## config.mk

```make
export PLATFORM = ihp-sg13g2
export DESIGN_NAME = pk_readout
export DESIGN_NICKNAME = d
export VERILOG_FILES = /design/src/rtl/pk_readout_pkg.sv /design/src/rtl/pk_readout_fifo.sv /design/src/rtl/pk_readout.sv
export VERILOG_INCLUDE_DIRS = /design/src /design/src/rtl
export SDC_FILE = /design/constraint.sdc
export NUM_CORES = 1
export LEC_CHECK = 0
export BUFFER_PORTS_ARGS = -buffer_cell sg13g2_buf_2
export CORE_UTILIZATION = 59
export CTS_BUF_LIST = sg13g2_buf_4 sg13g2_buf_8 sg13g2_buf_16
export CTS_CLUSTER_SIZE = 7
export DETAILED_ROUTE_END_ITERATION = 10
export GPL_TIMING_DRIVEN = 0
export HOLD_SLACK_MARGIN = 0.1
export PLACE_DENSITY = 0.87
export SYNTH_ARGS = -nofsm -noshare
export SYNTH_HDL_FRONTEND = slang
export SYNTH_SLANG_ARGS = --single-unit
```

## constraint.sdc

```tcl
create_clock -name clk -period 2.6 [get_ports clk]
set_clock_uncertainty 0.2 [all_clocks]
set_input_delay 0 -clock clk [delete_from_list [all_inputs] [get_ports clk]]
set_output_delay 0 -clock clk [all_outputs]
set_load 0.03 [all_outputs]
```

## src/rtl/pk_readout_defs.sv

```systemverilog
// Common macros shared by the readout blocks.
`ifndef PK_READOUT_DEFS_SV
`define PK_READOUT_DEFS_SV
`define CLOG2(x) $clog2(x)
`endif

```

## src/rtl/pk_readout_pkg.sv

```systemverilog
// Shared types and size derivations for the matrix readout path.
`ifndef PK_READOUT_DEFS_SV
`include "pk_readout_defs.sv"
`endif

package pk_readout_pkg;

    typedef enum logic [1:0] {
        IDLE   = 2'd0,
        STREAM = 2'd1,
        DRAIN  = 2'd2
    } pk_state_e;

    function automatic int pk_depth(input int rows, input int cols, input int word_bits);
        return (rows * cols) / word_bits;
    endfunction

    // Clamped to 1 so a single-word matrix still gets a legal address port.
    function automatic int pk_aw(input int depth);
        return (depth > 1) ? `CLOG2(depth) : 1;
    endfunction

endpackage

```

## src/rtl/pk_readout_fifo.sv

```systemverilog
// Two-entry skid FIFO between the matrix memory and the stream port.
module readout_fifo #(
    parameter int W = 21
) (
    input  logic         clk,
    input  logic         rst_n,
    input  logic         push_i,
    input  logic [W-1:0] push_data_i,
    input  logic         pop_i,
    output logic [1:0]   count_o,
    output logic [W-1:0] head_o
);

    logic [W-1:0] e0_q, e0_d, e1_q, e1_d;
    logic [1:0]   cnt_q, cnt_d;

    always_comb begin
        e0_d  = e0_q;
        e1_d  = e1_q;
        cnt_d = cnt_q;
        case ({push_i, pop_i})
            2'b10: begin
                if (cnt_q == 2'd0) e0_d = push_data_i;
                else               e1_d = push_data_i;
                cnt_d = cnt_q + 2'd1;
            end
            2'b01: begin
                e0_d  = e1_q;
                cnt_d = cnt_q - 2'd1;
            end
            // Simultaneous push/pop: head advances, occupancy unchanged.
            2'b11: begin
                if (cnt_q == 2'd2) begin
                    e0_d = e1_q;
                    e1_d = push_data_i;
                end else begin
                    e0_d = push_data_i;
                end
            end
            default: ;
        endcase
    end

    always_ff @(posedge clk or negedge rst_n) begin
        if (!rst_n) begin
            e0_q  <= '0;
            e1_q  <= '0;
            cnt_q <= 2'd0;
        end else begin
            e0_q  <= e0_d;
            e1_q  <= e1_d;
            cnt_q <= cnt_d;
        end
    end

    assign count_o = cnt_q;
    assign head_o  = e0_q;

endmodule

```

## src/rtl/pk_readout.sv

```systemverilog
// Streams the systemized matrix out of memory once the systemizer reports success.
// state  | meaning
// IDLE   | waiting for sys_done; failure latches err
// STREAM | issuing reads while FIFO + in-flight leaves room
// DRAIN  | all reads issued; waiting for the last-word handshake
module pk_readout
    import pk_readout_pkg::*;
#(
    parameter  int N     = 20,
    parameter  int M     = 1,
    parameter  int L     = 200,
    parameter  int K     = 400,
    localparam int DEPTH = pk_depth(L, K, N),
    localparam int AW    = pk_aw(DEPTH),
    localparam int W     = N * M
) (
    input  logic          clk,
    input  logic          rst,
    input  logic          sys_done,
    input  logic          sys_fail,
    output logic          rd_en,
    output logic [AW-1:0] rd_addr,
    input  logic [W-1:0]  data_out,
    output logic          m_valid,
    input  logic          m_ready,
    output logic [W-1:0]  m_data,
    output logic          m_last,
    output logic          busy,
    output logic          err,
    output logic          done
);

    localparam logic [AW-1:0] LAST_ADDR = AW'(DEPTH - 1);

    pk_state_e     state_q, state_d;
    logic [AW-1:0] addr_q, addr_d;
    logic          err_q, err_d;
    logic          done_q, done_d;
    logic          inflight_q, inflight_last_q;
    logic          pop, at_last;
    logic [1:0]    fifo_count;
    logic [W:0]    fifo_head;
    logic [2:0]    occupancy;

    readout_fifo #(.W(W + 1)) u_fifo (
        .clk         (clk),
        .rst_n       (rst),
        .push_i      (inflight_q),
        .push_data_i ({inflight_last_q, data_out}),
        .pop_i       (pop),
        .count_o     (fifo_count),
        .head_o      (fifo_head)
    );

    assign m_valid   = (fifo_count != 2'd0);
    assign m_data    = fifo_head[W-1:0];
    assign m_last    = m_valid & fifo_head[W];
    assign pop       = m_valid & m_ready;
    assign at_last   = (addr_q == LAST_ADDR);
    // Slots that will still be committed after this cycle's pop.
    assign occupancy = {1'b0, fifo_count} + {2'b00, inflight_q} - {2'b00, pop};

    always_comb begin
        state_d = state_q;
        addr_d  = addr_q;
        err_d   = err_q;
        done_d  = 1'b0;
        rd_en   = 1'b0;
        case (state_q)
            IDLE: begin
                if (sys_done) begin
                    if (sys_fail) begin
                        err_d = 1'b1;
                    end else begin
                        err_d   = 1'b0;
                        addr_d  = '0;
                        state_d = STREAM;
                    end
                end
            end
            STREAM: begin
                if (occupancy < 3'd2) begin
                    rd_en = 1'b1;
                    if (at_last) state_d = DRAIN;
                    else         addr_d  = addr_q + AW'(1);
                end
            end
            DRAIN: begin
                if (pop && m_last) begin
                    state_d = IDLE;
                    done_d  = 1'b1;
                end
            end
            default: state_d = IDLE;
        endcase
    end

    always_ff @(posedge clk or negedge rst) begin
        if (!rst) begin
            state_q         <= IDLE;
            addr_q          <= '0;
            err_q           <= 1'b0;
            done_q          <= 1'b0;
            inflight_q      <= 1'b0;
            inflight_last_q <= 1'b0;
        end else begin
            state_q         <= state_d;
            addr_q          <= addr_d;
            err_q           <= err_d;
            done_q          <= done_d;
            inflight_q      <= rd_en;
            inflight_last_q <= rd_en & at_last;
        end
    end

    assign rd_addr = addr_q;
    assign busy    = (state_q != IDLE);
    assign err     = err_q;
    assign done    = done_q;

endmodule

```

---- Word-level counts from Yosys, hierarchy flattened ----
Cells that the tools add are included.
word-level totals
  memories kept ........................... 0
  output and inout bits ................... 38
  register bits ........................... 62
  latch bits .............................. 0
  bits of input ports ..................... 25
  word-level logic and storage cells ...... 71
  ROM bits ................................ 0
  memory bits (writable) .................. 0
operators by class
  $mul .................................... 0
  reduce and logical (&&, ||, !) cells .... 14
  order comparisons ....................... 1
  $add $sub $neg .......................... 5
  equal/unequal tests ..................... 16
  muxes and demuxes ....................... 23
  shift operators ......................... 0
  divide/modulo/power cells ............... 0
  bitwise operators ....................... 3
operator list
  kind                                                                      count
  21-bit 2-to-1 mux                                                         4
  21-bit case mux with 3 select lines                                       1
  12-bit 2-to-1 mux                                                         4
  21-bit case mux with 2 select lines                                       1
  12-bit case mux with 2 select lines                                       1
  2-bit inequality test (second input constant)                             7
  12-bit by 1-bit adder with 12-bit output (second input constant)          1
  12-bit equality test (second input constant)                              1
  2-bit 2-to-1 mux                                                          5
  5-bit AND reduction                                                       2
  2-bit nonzero test                                                        5
  2-bit equality test (second input constant)                               4
  2-bit case mux with 3 select lines                                        1
  1-bit 2-to-1 mux                                                          5
  2-bit by 1-bit equality test with 1-bit output (second input constant)    2
  2-bit zero test                                                           2
  2-bit by 1-bit inequality test with 1-bit output (second input constant)  2
  2-bit case mux with 2 select lines                                        1
  2-bit AND reduction                                                       2
  2-bit by 1-bit adder with 3-bit output                                    1
  1-bit bitwise AND                                                         3
  3-bit by 2-bit < comparator with 1-bit output (second input constant)     1
  3-bit AND reduction                                                       1
  3-bit nonzero test                                                        1
  other kinds (4)                                                           4

---- Depth between registers and ports, before layout ----
Gate-level depths: netlist of the first run.
  depth after elaboration ................. 7
  gate-level depth with buffers ........... 7
  mapped depth without buffers ............ 5

---- By module ----
Synthesis of the first run repeated with hierarchy kept, for this count alone.
unflattened totals
  cells, all modules ...................... 313
  area total of the unflattened synthesis .. 5633.7 um2
by module, submodules not included
  module        seq. area each (um2)  cells each  area an instance (um2)  instances
  readout_fifo  2155.5                198         3757.6                  1
  pk_readout    881.8                 115         1876.1                  1

---- Least setup slack after synthesis of the first run ----
Ideal clock, no wire load.
  path kind ............................... register -> register
  from .................................... register addr_q[0], in the netlist rd_addr[0]
  to ...................................... register addr_q[9], in the netlist rd_addr[9]
  slack ................................... 1.167 ns
  library setup time ...................... 0.124 ns
  clock period less this slack ............ 1.433 ns
  data required time ...................... 2.276 ns
  stages on the path, launching flop included .. 7
  arrival time ............................ 1.109 ns
  path buffers ............................ 1
  cell sequence ........................... dfrbpq_1 > and4_2 > and4_1 > nand4_1 > buf_4 > or3_1 > a21oi_1
between the ends
  longest elaborated chain between the ends .. 4
  elaborated cells between the ends (all ways) .. 7
  those cells by class .................... add/sub (1); eq/ne (2); mux (3); reduce/logical (1)
RTL lines
  item                                      RTL line           RTL
  start, declared                           pk_readout.sv:36   logic [AW-1:0] addr_q, addr_d;
  start signal, assigned                    pk_readout.sv:108  addr_q <= addr_d;
  12-bit by 1-bit adder with 12-bit output  pk_readout.sv:85   else addr_d = addr_q + AW'(1);
  12-bit 2-to-1 mux                         pk_readout.sv:84   if (at_last) state_d = DRAIN;
  12-bit 2-to-1 mux                         pk_readout.sv:82   if (occupancy < 3'd2) begin
  12-bit case mux with 2 select lines       pk_readout.sv:69   case (state_q)
Parallel ways exist; a longest one is shown, timed or not. The select of a mux whose other input is x is not followed.
A chain may end at the register's enable or synchronous reset.

---- Worst setup path after layout of the first run ----
  from .................................... input port m_ready
  to ...................................... register u_fifo.e1_q[5]
between the ends
  longest elaborated chain between the ends .. 4
  elaborated cells between the ends (all ways) .. 8
  those cells by class .................... eq/ne (4); mux (1); bitwise (1); reduce/logical (2)
RTL lines
  item                                                                                      RTL line               RTL
  start, declared                                                                           pk_readout.sv:25       input logic m_ready,
  1-bit bitwise AND *                                                                       pk_readout.sv:58       assign pop = m_valid & m_ready;
  2-bit equality test                                                                       pk_readout_fifo.sv:21  case ({push_i, pop_i})
  2-bit by 1-bit inequality test with 1-bit output (no line), or another cell as far along  -
  3-bit AND reduction (no line)                                                             -
  end signal, assigned                                                                      pk_readout_fifo.sv:47  e1_q <= '0;
  end signal, assigned                                                                      pk_readout_fifo.sv:51  e1_q <= e1_d;
  end, declared                                                                             pk_readout_fifo.sv:14  logic [W-1:0] e0_q, e0_d, e1_q, e1_d;
Mark *: on every way between the ends. The rest lies on a longest branch, timed or not.

==> results of run 1 <==
==> through the flow <==
step / total power [W] / util / setup slack, ns / cell area (µm²) / hold WS (ns)
final: 0.004776 / 0.9019 / 0.2529 / 7659 / 0.1049
after CTS: 0.004643 / 0.9019 / 0.5037 / 7659 / 0.1042
after floorplan: 0.002754 / - / 1.167 / 5198 / -0.1095
after global placement: 0.003080 / 0.6784 / 1.203 / 5761 / -0.009927
after global routing: 0.004949 / 0.9019 / 0.1671 / 7659 / 0.1216
after detailed placement: 0.003174 / 0.6981 / 0.8634 / 5928 / -0.005169
==> worst max-delay path, stage by stage <==
cell                  delay, ns
sg13g2_dlygate4sd3_1       0.35
sg13g2_buf_2               0.10
sg13g2_dlygate4sd3_1       0.45
sg13g2_nor2b_1             0.11
sg13g2_o21ai_1             0.13
sg13g2_buf_1               0.16
sg13g2_buf_1               0.23
sg13g2_buf_1               0.17
sg13g2_buf_1               0.21
sg13g2_nand2_1             0.12
sg13g2_o21ai_1             0.07
sg13g2_dlygate4sd3_1       0.41
==> power by group through the flow <==
stage | clock, W | combinational [W] | sequential (W)
detailed placement | 0 | 0.00117 | 0.00200
global placement | 0 | 0.00110 | 0.00198
global route | 0.00135 | 0.00156 | 0.00204
floorplan | 0 | 0.000745 | 0.00201
finish | 0.00130 | 0.00147 | 0.00201
CTS | 0.00128 | 0.00137 | 0.00199
==> how the worst min path moves through the flow <==
stage / from / endpoint / slack, ns / depth (start not counted)
2_1_floorplan: m_ready / done / -0.11 / 1
3_3_place_gp: data_out[16] / u_fifo.e1_q[16] / -0.01 / 3
3_5_place_dp: data_out[5] / u_fifo.e1_q[5] / -0.005 / 3
4_1_cts: u_fifo.e1_q[0] / u_fifo.e1_q[0] / 0.10 / 2
5_1_grt: u_fifo.e1_q[18] / u_fifo.e1_q[18] / 0.12 / 2
6_report: u_fifo.e1_q[17] / u_fifo.e1_q[17] / 0.10 / 2
==> state kept, by name (all words and copies together), names as in the netlist <==
name,count
state_q,2
err,1
u_fifo.head_o,21
rd_addr,12
u_fifo.e1_q,21
inflight_q,1
inflight_last_q,1
u_fifo.count_o,2
done,1
==> metal layers <==
layer   vias up  global-route usage  part of all wire
Metal1     1355                   -                 -
Metal2     1438              0.3393              0.51
Metal3      238              0.1611              0.36
Metal4        2             0.02815              0.12
Metal5        -                   0            0.0011
==> final cells by class <==
type / count / share of cell area
Inverter: 24 / 0.01706
Timing Repair Buffer: 145 / 0.2232
Clock buffer: 17 / 0.09666
Buffer: 33 / 0.03435
Sequential cell: 62 / 0.3966
Multi-Input combinational cell: 168 / 0.2308
Clock inverter: 2 / 0.001421
==> cells by family after synthesis <==
kind of cell           share of synthesized area
flip-flops                                0.5844
AO/OA/AOI/OAI                             0.1500
buffers and inverters                    0.07575
XOR/XNOR                                0.005585
AND/OR/NAND/NOR                           0.1211
multiplexers                             0.06318
==> layout by cell type (no fill, tap or decap), types with 2 or more instances in the layout <==
master	count
sg13g2_buf_4	3
sg13g2_a22oi_1	16
sg13g2_nor2b_1	7
sg13g2_or3_1	3
sg13g2_nand4_1	3
sg13g2_o21ai_1	41
sg13g2_inv_1	26
sg13g2_and2_1	5
sg13g2_nand3_1	10
sg13g2_nor2_1	3
sg13g2_dlygate4sd3_1	60
sg13g2_dfrbpq_1	62
sg13g2_nand2_1	21
sg13g2_mux2_1	17
sg13g2_buf_1	49
sg13g2_buf_2	67
sg13g2_or2_1	6
sg13g2_a21o_1	8
sg13g2_nand2b_1	2
sg13g2_buf_16	16
sg13g2_a21oi_1	13
==> metrics list, run 1 <==
- The run finished, with violations left.
- Violations in the final reports: fanout limit
- Register Area: 3037 µm²
- Of the total power, combinational logic draws 0.307.
- Area of the multi-input gates: around 1800 µm²
* Metal4 wirelength from detailed routing: ~1800 µm
* Final critical-path share of the clock period: 0.9027
- Count of distinct cell types in the synthesized netlist: 32
* Crit start category: input port
- Count of input and output buffers: 62
* Die Y-Extent: between 100 and 150 µm
- Post-synthesis instance area: ~5200 µm²
- The final layout contains around 480 nets.
* Total of flip-flops plus latches after synthesis: 62
- Root buffer selected by CTS: sg13g2_buf_4
- Floorplan die width: 128.9 µm
- Counting the buffers created by CTS gives 17.
- In this run the worst setup path terminates at u_fifo.e1_q[5].
- Leakage: 142.7 nW
* H-tree Lvls: 4
- Max Transition Viols Final: 0
* Cells after synthesis: 287
- Setup bufs post-CTS: 0
* Global route overflow: 0
- Overall routed net length: 14,540 µm
- No sink is reached through more buffers than the 2 on the longest clock path.
* Global-route wire length before repair: ~22,000 µm
- Critical Path End Type: register
* Maximum number of pins on one net before global-route repair: 17
- Drt drc: 0
- Reg-to-reg setup timing slack: ~0.44 ns
* Post-detailed-route via-to-cell ratio: 6.725
- Highest achievable clock rate: around 430 MHz
* Cell count after placement: approximately 370
- First-pass detailed-route iteration total: 4
- The average instance in the mapped netlist occupies about 18 µm².
- Minimum period implied by the final worst setup slack: roughly 2.3 ns
- After the flow finishes, the layout carries non-filler instances totaling 451.
- The analysis attributes to net switching a power of between 0.001 and 0.0015 W.
- In this run the standard cell core region covers 8491 µm².
- Of all cell types, the one taking the most synthesized area is sg13g2_dfrbpq_1.
* Placed wire-length estimate after detailed placement: around 7500 µm
- Routed length on Metal3: between 5000 and 6000 µm
- Counting cells, the worst reg-to-reg path comes to 9.
* Power share of the clock group: 0.271
* Fraction of synthesized cell area taken by the top area cell type: 0.5844
* Row cnt: 24
- Normalized max-slew margin: 0.8673
- Via count of the first global-routing pass: 3,008
* Routed wire length per instance: roughly 32 µm
- For the final routed database, the setup TNS stands at 0 ns.
- Counting every sink on the clock net gives 62.
- By area the synthesized netlist is led by sg13g2_dfrbpq_1 (58%), sg13g2_o21ai_1 (7.2%), sg13g2_mux2_1 (5.9%), sg13g2_buf_1 (3.6%), sg13g2_a22oi_1 (3.3%).
- Most frequent cells after synthesis: sg13g2_dfrbpq_1 (62), sg13g2_o21ai_1 (41), sg13g2_buf_1 (26), sg13g2_inv_1 (24), sg13g2_nand2_1 (21)
- TritonCTS built the clock tree.
- Initial core utilization: 0.6122
* Worst Setup SP: m_ready
- Among all cell types in the netlist, the one instantiated most often is sg13g2_dfrbpq_1.
- The final-report hold violation count is 0.
- After clock tree synthesis, the clock-pin slew on the worst setup and hold paths is 0.04 ns.
- Setup repair after global routing left no endpoint under its margin.
- The number of nets handed over by synthesis was around 310.
- Final antenna diode count: 0
- Hold Buf Count CTS: 60
* CTS resizes: 0
- Max capacitance violation total: 0
- The startpoint identified for the worst register-to-register timing path is u_fifo.count_o[0].
- Cell internal power was estimated by the tool at ~0.0034 W.
- Detailed-routing wirelength on Metal2: roughly 7500 µm
- Via count: a little over 3,000
- GP Congestion: approximately 0.50
* Switching portion of total power: 0.2852
- Once detail routing completed, the nets flagged for antenna violations numbered 0.
- The flow inserted 0 tap cells.
- Arrival time worst endpoint: about 2.5 ns
- Destination of the worst register-to-register timing path: u_fifo.e1_q[5]
* Max-fanout violation count: 1
- Area of the die: 16,610 µm²
* Most used flip-flop cell after synthesis: sg13g2_dfrbpq_1
- Count of warnings emitted by yosys: 1
- Critical Path RT: 2.74 ns
- Share of total power in sequential cells: 0.422
- Layout cell share with drive strength beyond 1: 0.2018
* Signed area change from the synthesized netlist to the final layout: 47.33%
- Number of antenna violations at the first check in global routing: 0
- Pwr Density: 623.6 nW/µm²
* Finish-stage setup viols: 0
* Share of synthesized area occupied by flip-flops and latches: 0.5844
- Total track usage: 0.1258
- Along the worst path, the maximum fanout reaches 8.
- 63 I/O pins were placed.
- For the worst-skew pair, the clock arrives at the later sink with an insertion delay of between 0.4 and 0.5 ns.
* Worst setup path category: in -> reg
- Worst hold-check path type: reg -> reg
* Least-Margin Pin Slew: 0.3327 ns
- IR Drop Worst-Case VDD: 9.677 mV
- In this run, the number of DRC markers left after iteration 0 of detailed routing was 286.
- Counting the fill cells in the layout gives between 200 and 250.
No activity file was read; power rests on OpenSTA's default activity.
==> inputs of run 2 (changes only) <==
- BUFFER_PORTS_ARGS: -buffer_cell sg13g2_buf_2 -> -buffer_cell sg13g2_buf_1
==> run 2 against run 1 <==
Net effect: first-iteration DRC count grew 6.6%; maximum frequency increased by 1.3%; global-route usage is 0.77 points lower; via count shrank 3.8%; critical path depth rose by 1; total power is 1.4% lower; the flow still finishes with violations (fanout limit); sequential power about the same.
==> metrics list, run 2 (synthesis gave the netlist of run 1 again) <==
* GP Congestion: 0.4910 (-1.1%)
- Top library cells by usage in the layout, fill and taps aside: sg13g2_buf_1 (106), sg13g2_dfrbpq_1 (62), sg13g2_dlygate4sd3_1 (61)
- Via count: 2,918 (-3.8%)
- The worst-case headroom to the max-slew limit came to 0.8704 (+0.003070).
* Routed wire length per instance: 29.98 µm (-7.0%)
* First-pass detailed-route iteration total: 4 (unchanged)
- The count of unresolved DRC violations after routing is 0 (unchanged).
- Global route overflow: 0 (unchanged)
- Placed Area: 5808 µm² (-2.0%)
- The count of max-cap constraint violations is 0 (unchanged).
- The finished layout cell area is 7581 µm² (-1.0%).
* Count of input and output buffers: 62 (unchanged)
* Insertion delay to the later sink of the worst-skew pair: 0.45 ns (about the same)
- Arrival time worst endpoint: 2.44 ns (-0.05 ns)
- Summed negative setup slack over all endpoints: 0 ns (unchanged)
- Crit start category: input port
* Crit path largest cell delay: 0.40 ns (-0.05 ns)
- Total track usage: 0.1181 (-0.007694)
- Inserted Clock Buffers: 17 (unchanged)
- Maximum number of pins on one net before global-route repair: 17 (unchanged)
* Start point of the worst min-delay path: u_fifo.e1_q[8]
* Cell type of the slowest stage on the worst timing path: sg13g2_dlygate4sd3_1
- The sum of routed wire length over all layers came to 13,550 µm (-6.8%).
- The number of fillers in the final layout is 219 (+1.4%).
* Number of sinks driven by the clock tree: 62 (unchanged)
- Max Fanout on Critical Path: 8 (unchanged)
* H-tree Lvls: 4 (unchanged)
- Compared with the post-synthesis result, the final layout area differs by 45.83%.
- STA classifies the critical path endpoint as a register.
- The total die area is 16,610 µm² (unchanged).
- CTS tree: done
- The number of rows created at floorplan came to 24 (unchanged).
- Setup repair after global routing missed its margin: false
- The flow ran to the end, but the final reports show violations.
- Number of DRC markers in iteration 0: 305 (+6.6%)
- The total setup violations reported at the end of the flow came to 0 (unchanged).
- The core footprint is 8491 µm² (unchanged).
- The max-slew violation count came to 0 (unchanged).
- The max-fanout violation count was 1 (unchanged).
- Hold path cells: 2 (unchanged)
- On the critical path the largest part of the delay comes from buffers and inverters.
- Initial core utilization: 0.6122 (unchanged)
- WHS Endpoint: u_fifo.e1_q[8]
- Via count of the first global-routing pass: 2,960 (-1.6%)
* Highest achievable clock rate: 431.7 MHz (+1.3%)
* Post-route antenna net violation count: 0 (unchanged)
- In this run the worst hold path is classified as reg -> reg.
* Die Y-Extent: 128.9 µm (unchanged)
- Floorplan die width: 128.9 µm (unchanged)
- The detailed-route vias per instance came to 6.456 (-4.0%).
- Layout cell share with drive strength beyond 1: 0.07522 (-0.1266)
* Worst Setup SP: m_ready
* Destination of the worst register-to-register timing path: u_fifo.head_o[16]
- Critical Path RT: 2.73 ns (about the same)
- The power density over the cells is 621.5 nW/µm² (-0.34%).
- The number of antenna violations at the first check in global routing is 0 (unchanged).
- The slack of the worst reg-to-reg path was 0.56 ns (+0.12 ns).
- Leakage: 143.6 nW (+0.67%)
- Worst setup path category: in -> reg
* Placed wire-length estimate after detailed placement: 7609 µm (+0.94%)
- The portion of the clock cycle consumed by the worst path in the final layout was 0.8910 (-0.01173).
- Minimum period implied by the final worst setup slack: 2.317 ns (-0.03050 ns)
- Worst-path cell chain: dlygate4sd3_1 > dlygate4sd3_1 > buf_1 > dlygate4sd2_1 > nor2b_2 > o21ai_1 > buf_1 > buf_2 > buf_1 > buf_2 > nand2_1 > o21ai_1 > dlygate4sd3_1
- Hold Fails Final Rpt: 0 (unchanged)
* Setup bufs post-CTS: 0 (unchanged)
* Root buffer selected by CTS: sg13g2_buf_4
- Number of cells traversed by the worst register-to-register path: 9 (unchanged)
* Number of buffers on the longest clock path: 2 (unchanged)
- The worst ir drop on vdd is 10.25 mV (+6.0%).
- Final antenna diode count: 0 (unchanged)
- IO Count: 63 (unchanged)
* Violations in the final reports: fanout limit
- Global-route wire length before repair: 21,070 µm (-4.4%)
- Tap Count: 0 (unchanged)
* Buffer and inverter count on the worst path: 9 (+1)
- The number of nets in the finished design is 477 (+0.21%).
* Register clock-pin slew on the reported worst setup and hold paths: 0.03 ns (about the same)
- Beginning of the worst register-to-register path: u_fifo.count_o[1]
- The transition time at the pin with the least slew margin was 0.3250 ns (-0.007698 ns).
* Most common library cell in the layout ignoring fill and taps: sg13g2_buf_1
[run 2: cell types whose count changed in the layout (fill, tap and decap cells not counted), sizes merged]
cell         previous run  this run
dlygate4sd2             0         1
dlygate4sd3            60        61
buf                   135       134
[run 2: worst min-delay path, stage by stage (launching register included)]
cell             delay (ns)
sg13g2_dfrbpq_1        0.19
sg13g2_nand2_1         0.04
sg13g2_o21ai_1         0.05
[run 2: timing repair]
action,in CTS,in global routing
hold buffers,62,0
endpoints found under the setup margin,0,6
gates resized for setup,0,6
endpoints found under the hold margin,99,0
[run 2: worst max path at each step]
stage,slack (ns),cells after the start,endpoint
floorplan,1.17,6,rd_addr[9]
global placement,0.73,1,done
detailed placement,0.82,9,u_fifo.head_o[19]
CTS,0.07,13,u_fifo.e1_q[2]
global route,0.16,13,u_fifo.e1_q[10]
finish,0.28,13,u_fifo.e1_q[10]
[run 2: final cells by class]
type,instances,area [µm²],area share
buffer,33,263.1,0.03471
clock buffer,17,740.3,0.09765
clock inverter,2,10.89,0.001436
inverter,24,130.6,0.01723
multi-input combinational,168,1771,0.2336
sequential,62,3037,0.4007
timing repair buffer,146,1628,0.2147
[run 2: power by group]
group	switching (W)	total [W]	internal, W
registers	0.000177	0.00201	0.00183
logic	0.000793	0.00141	0.000615
clock network	0.000354	0.00129	0.000940
total	0.00132	0.00471	0.00339
[run 2: per-layer routing]
metal / wire (µm) / part of all wire / global-route usage / vias to the layer above
Metal1: - / - / - / 1355
Metal2: 7297 / 0.54 / 0.3330 / 1375
Metal3: 4922 / 0.36 / 0.1509 / 179
Metal4: 1276 / 0.094 / 0.01235 / 9
Metal5: 55 / 0.0041 / 0 / -
[run 2: per-stage QoR]
stage / std cells / power [W] / worst slack (ns) / util / hold slack [ns]
finish: 452 / 0.004711 / 0.2834 / 0.8927 / 0.1103
global route: 452 / 0.004900 / 0.1647 / 0.8927 / 0.1248
CTS: 452 / 0.004614 / 0.06631 / 0.8917 / 0.1007
detailed placement: 371 / 0.003129 / 0.8180 / 0.6840 / -0.01000
global placement: 349 / 0.003028 / 0.7320 / 0.6652 / -0.01549
floorplan: 287 / 0.002754 / 1.167 / - / -0.1095
==> inputs of run 3 (changes only) <==
- ABC_AREA: unset -> 1
==> run 3 against run 2 <==
Net effect: the run still ends with fanout limit unresolved; register-to-register slack worse by 0.32 ns; worst hold slack worse by 0.0023 ns; critical endpoint is now u_fifo.head_o[6]; clock power barely moved; core utilization fell by 0.21 points; via count grew 6.2%; combinational power increased by 11%; synthesized area unchanged; first-iteration DRC count is 27% higher; die area stayed put; non-clock buffer count decreased by 3.
==> metrics list, run 3 <==
- The max-slew violation count was 0 (unchanged).
* Destination of the worst register-to-register timing path: u_fifo.head_o[6]
* Global-route track usage on Metal4: 0.02155 (+0.009193)
- The number of different library cells in the post-synthesis netlist is 24 (-25%).
- IO Count: 63 (unchanged)
- CTS tree: done
- The wire length of the first global-routing pass is 22,820 µm (+8.3%).
- Count of warnings emitted by yosys: 1 (unchanged)
* Minimum period implied by the final worst setup slack: 2.430 ns (+0.1133 ns)
* Number of nets in the synthesized netlist: 323 (+3.5%)
- The number of diodes added for antenna fixing came to 0 (unchanged).
- The register clock-pin slew on the reported worst setup and hold paths was 0.03 ns (about the same).
* Net total in the final layout: 488 (+2.3%)
* Cell Int Power: 0.003410 W (+0.69%)
- Result of the run: complete, but fails checks
- Critical Path End Type: register
- CTS resizes: 0 (unchanged)
- The flop and latch count out of synthesis is 62 (unchanged).
- The slack of the worst reg-to-reg path was 0.24 ns (-0.32 ns).
- Setup repair after global routing missed its margin: false
* Share of total power in sequential cells: 0.416 (-0.010)
- The combined global-route utilization of all metal layers was 0.1293 (+0.01120).
- Maximum number of pins on one net before global-route repair: 17 (unchanged)
- Overall routed net length: 15,100 µm (+11%)
- Final critical-path share of the clock period: 0.9346 (+0.04358)
* Number of sinks driven by the clock tree: 62 (unchanged)
* Cell count after placement: 383 (+3.2%)
- The number of antenna violations at the first check in global routing is 0 (unchanged).
* Final non-filler cell total: 463 (+2.4%)
- The cell area after synthesis was 5198 µm² (unchanged).
- Ranked by instance count, the synthesized netlist is headed by sg13g2_dfrbpq_1 (62), sg13g2_nand2_1 (43), sg13g2_buf_1 (27), sg13g2_nand3_1 (27), sg13g2_inv_1 (24).
- Power share of the clock group: 0.267 (-0.008)
- The leakage dissipation came to 146.7 nW (+2.2%).
- The die extent in x came to 128.9 µm (unchanged).
- Count of input and output buffers: 62 (unchanged)
- Post-detailed-route via-to-cell ratio: 6.695 (+3.7%)
- Gr busiest metal: Metal2
- Crit start category: input port
- The synthesized netlist cell count came to 298 (+3.8%).
- Pwr Density: 650.4 nW/µm² (+4.7%)
* Violations in the final reports: fanout limit
- The worst hold path belongs to the class reg -> reg.
* Max capacitance violation total: 0 (unchanged)
* Post-route antenna net violation count: 0 (unchanged)
* Top cell type by total area after synthesis: sg13g2_dfrbpq_1
- The initial cell density of the core is 0.6122 (unchanged).
* Worst setup path category: in -> reg
* Normalized max-slew margin: 0.8697 (about the same)
- Share of synthesized area occupied by flip-flops and latches: 0.5844 (about the same)
- The library cell used most frequently in the layout, excluding fill and tap cells, is sg13g2_buf_1.
- The total number of vias was 3,100 (+6.2%).
- The buffer levels on the longest clock path is 2 (unchanged).
* Avg Cell Area, Syn: 17.44 µm² (-3.7%)
- The CTS buffer count was 17 (unchanged).
- Beginning of the worst register-to-register path: inflight_q
* Summed negative setup slack over all endpoints: 0 ns (unchanged)
- In the post-synthesis netlist, the cell with the most instances is sg13g2_dfrbpq_1.
* Least-Margin Pin Slew: 0.3267 ns (+0.001683 ns)
* Insertion delay to the later sink of the worst-skew pair: 0.45 ns (about the same)
- The hold-critical path depth came to 2 (unchanged).
* Tap Count: 0 (unchanged)
* Synth top area cells: sg13g2_dfrbpq_1 (58%), sg13g2_mux2_1 (6.3%), sg13g2_nand2_1 (6.0%), sg13g2_nand3_1 (4.7%), sg13g2_a22oi_1 (4.4%)
- Arrival time worst endpoint: 2.57 ns (+0.13 ns)
- First-pass detailed-route iteration total: 5 (+1)
- GP Congestion: 0.4981 (+1.4%)
- WHS Endpoint: rd_addr[9]
- Global routing usage on Metal3: 0.1646 (+0.01364)
- The portion of total power attributed to combinational logic came to 0.317 (+0.018).
- Max-fanout violation count: 1 (unchanged)
- The worst ir drop on vdd came to 10.04 mV (-2.1%).
- The sum of net half-perimeters after detailed placement is 7697 µm (+1.2%).
- The highest clock rate is 411.5 MHz (-4.7%).
- CTS placed an instance of sg13g2_buf_4 at the clock tree root.
- The count of cells along the worst register-to-register path is 8 (-1).
- Finish-stage setup viols: 0 (unchanged)
* Row cnt: 24 (unchanged)
- The startpoint identified for the worst hold timing path is rd_addr[9].
* Global route overflow: 0 (unchanged)
* Most used flip-flop cell after synthesis: sg13g2_dfrbpq_1
- The data required time of the worst path came to 2.74 ns (about the same).
- Hold Fails Final Rpt: 0 (unchanged)
- The number of fillers in the final layout is 205 (-6.4%).
- Number of DRC markers in iteration 0: 388 (+27%)
- Compared with the post-synthesis result, the final layout area differs by 45.48%.
- The via count of the first global-routing pass came to 3,064 (+3.5%).
- The Metal2 routing resource usage after global routing came to 0.3574 (+0.02442).
- Die Y-Extent: 128.9 µm (unchanged)
- Drt drc: 0 (unchanged)
* Layout cell share with drive strength beyond 1: 0.08423 (+0.009012)
- Routed wire length per instance: 32.60 µm (+8.7%)
- The top cell types in the final layout, fill and taps aside, are sg13g2_buf_1 (112), sg13g2_dfrbpq_1 (62), sg13g2_dlygate4sd3_1 (61).
- The total number of H-tree levels came to 4 (unchanged).
- Reported net switching power: 0.001508 W (+14%)
* Max Fanout on Critical Path: 8 (unchanged)
- Area of the die: 16,610 µm² (unchanged)
- The core footprint came to 8491 µm² (unchanged).
- The proportion of total power due to net switching was 0.3066 (+0.02557).
- The area share of the largest cell type after synthesis came to 0.5844 (about the same).
run 3: cell types whose count changed after synthesis, moves of 4 or more:
cell and delta:
sg13g2_nor2b_1 -4, sg13g2_a22oi_1 +5, sg13g2_a21oi_1 +5, sg13g2_a21o_1 -8, sg13g2_nor2_2 +5, sg13g2_and2_1 -4, sg13g2_nor3_1 +4, sg13g2_nand2_2 +5
sg13g2_nand2_1 +22, sg13g2_nand3_1 +17, sg13g2_or2_1 -6, sg13g2_nor2_1 +11, sg13g2_o21ai_1 -34
run 3: through the flow:
step	hold slack, ns	setup WS, ns	area [µm²]	util	power, W
floorplan	-0.1030	1.231	5198	-	0.002861
global placement	-0.01824	0.7186	5648	0.6652	0.003151
detailed placement	-0.01082	0.9964	5815	0.6848	0.003263
CTS	0.1010	0.4102	7562	0.8906	0.004715
global route	0.1282	0.1277	7562	0.8906	0.005082
finish	0.1080	0.1701	7562	0.8906	0.004919
run 3: per-layer routing:
layer / vias to the layer above / wire length (µm)
Metal1: 1361 / -
Metal2: 1494 / 7690
Metal3: 245 / 5671
Metal4: 0 / 1733
Metal5: - / 0
run 3: worst max-delay path by stage:
stage,from,end,slack (ns)
after floorplan,rd_addr[0],rd_addr[11],1.23
after global placement,rst,u_fifo.head_o[16],0.72
after detailed placement,state_q[0],rd_addr[4],1.0
after CTS,m_ready,u_fifo.head_o[8],0.41
after global routing,m_ready,u_fifo.head_o[8],0.13
final,m_ready,u_fifo.head_o[6],0.17
run 3: critical path, cell delays in order:
cell	delay (ns)
sg13g2_dlygate4sd3_1	0.36
sg13g2_buf_1	0.07
sg13g2_dlygate4sd3_1	0.41
sg13g2_inv_1	0.09
sg13g2_a21oi_2	0.08
sg13g2_o21ai_1	0.16
sg13g2_buf_1	0.17
sg13g2_buf_1	0.24
sg13g2_nand3_1	0.13
sg13g2_dlygate4sd3_1	0.42
sg13g2_nand2_1	0.06
sg13g2_dlygate4sd3_1	0.38
run 3: power by group through the flow:
stage / clock network (W) / registers, W / logic, W
3_5_place_dp: 0 / 0.00202 / 0.00125
3_3_place_gp: 0 / 0.00200 / 0.00115
6_report: 0.00131 / 0.00205 / 0.00156
5_1_grt: 0.00136 / 0.00206 / 0.00166
2_1_floorplan: 0 / 0.00202 / 0.000837
4_1_cts: 0.00129 / 0.00201 / 0.00142
run 3: repair_timing:
item                                   CTS  global route
endpoints found under the hold margin  115             0
hold buffers                            61             0
setup buffers                            0             0
run 3: logic make-up (layout without fill, tap and decap cells):
kind of cell | after synthesis | in the layout | share of synthesized area
AND/OR/NAND/NOR | 111 | 111 | 0.1808
flip-flops | 62 | 62 | 0.5844
buffers and inverters | 57 | 222 | 0.07331
AO/OA/AOI/OAI | 48 | 48 | 0.09306
multiplexers | 18 | 18 | 0.06284
XOR/XNOR | 2 | 2 | 0.005585
run 3: final cells by class:
class	instances	area [µm²]	area share
Buffer	30	228.6	0.03023
Clock buffer	17	740.3	0.09789
Multi-Input combinational cell	179	1780	0.2354
Sequential cell	62	3037	0.4016
Clock inverter	2	10.89	0.001440
Inverter	27	152.4	0.02015
Timing Repair Buffer	146	1613	0.2133
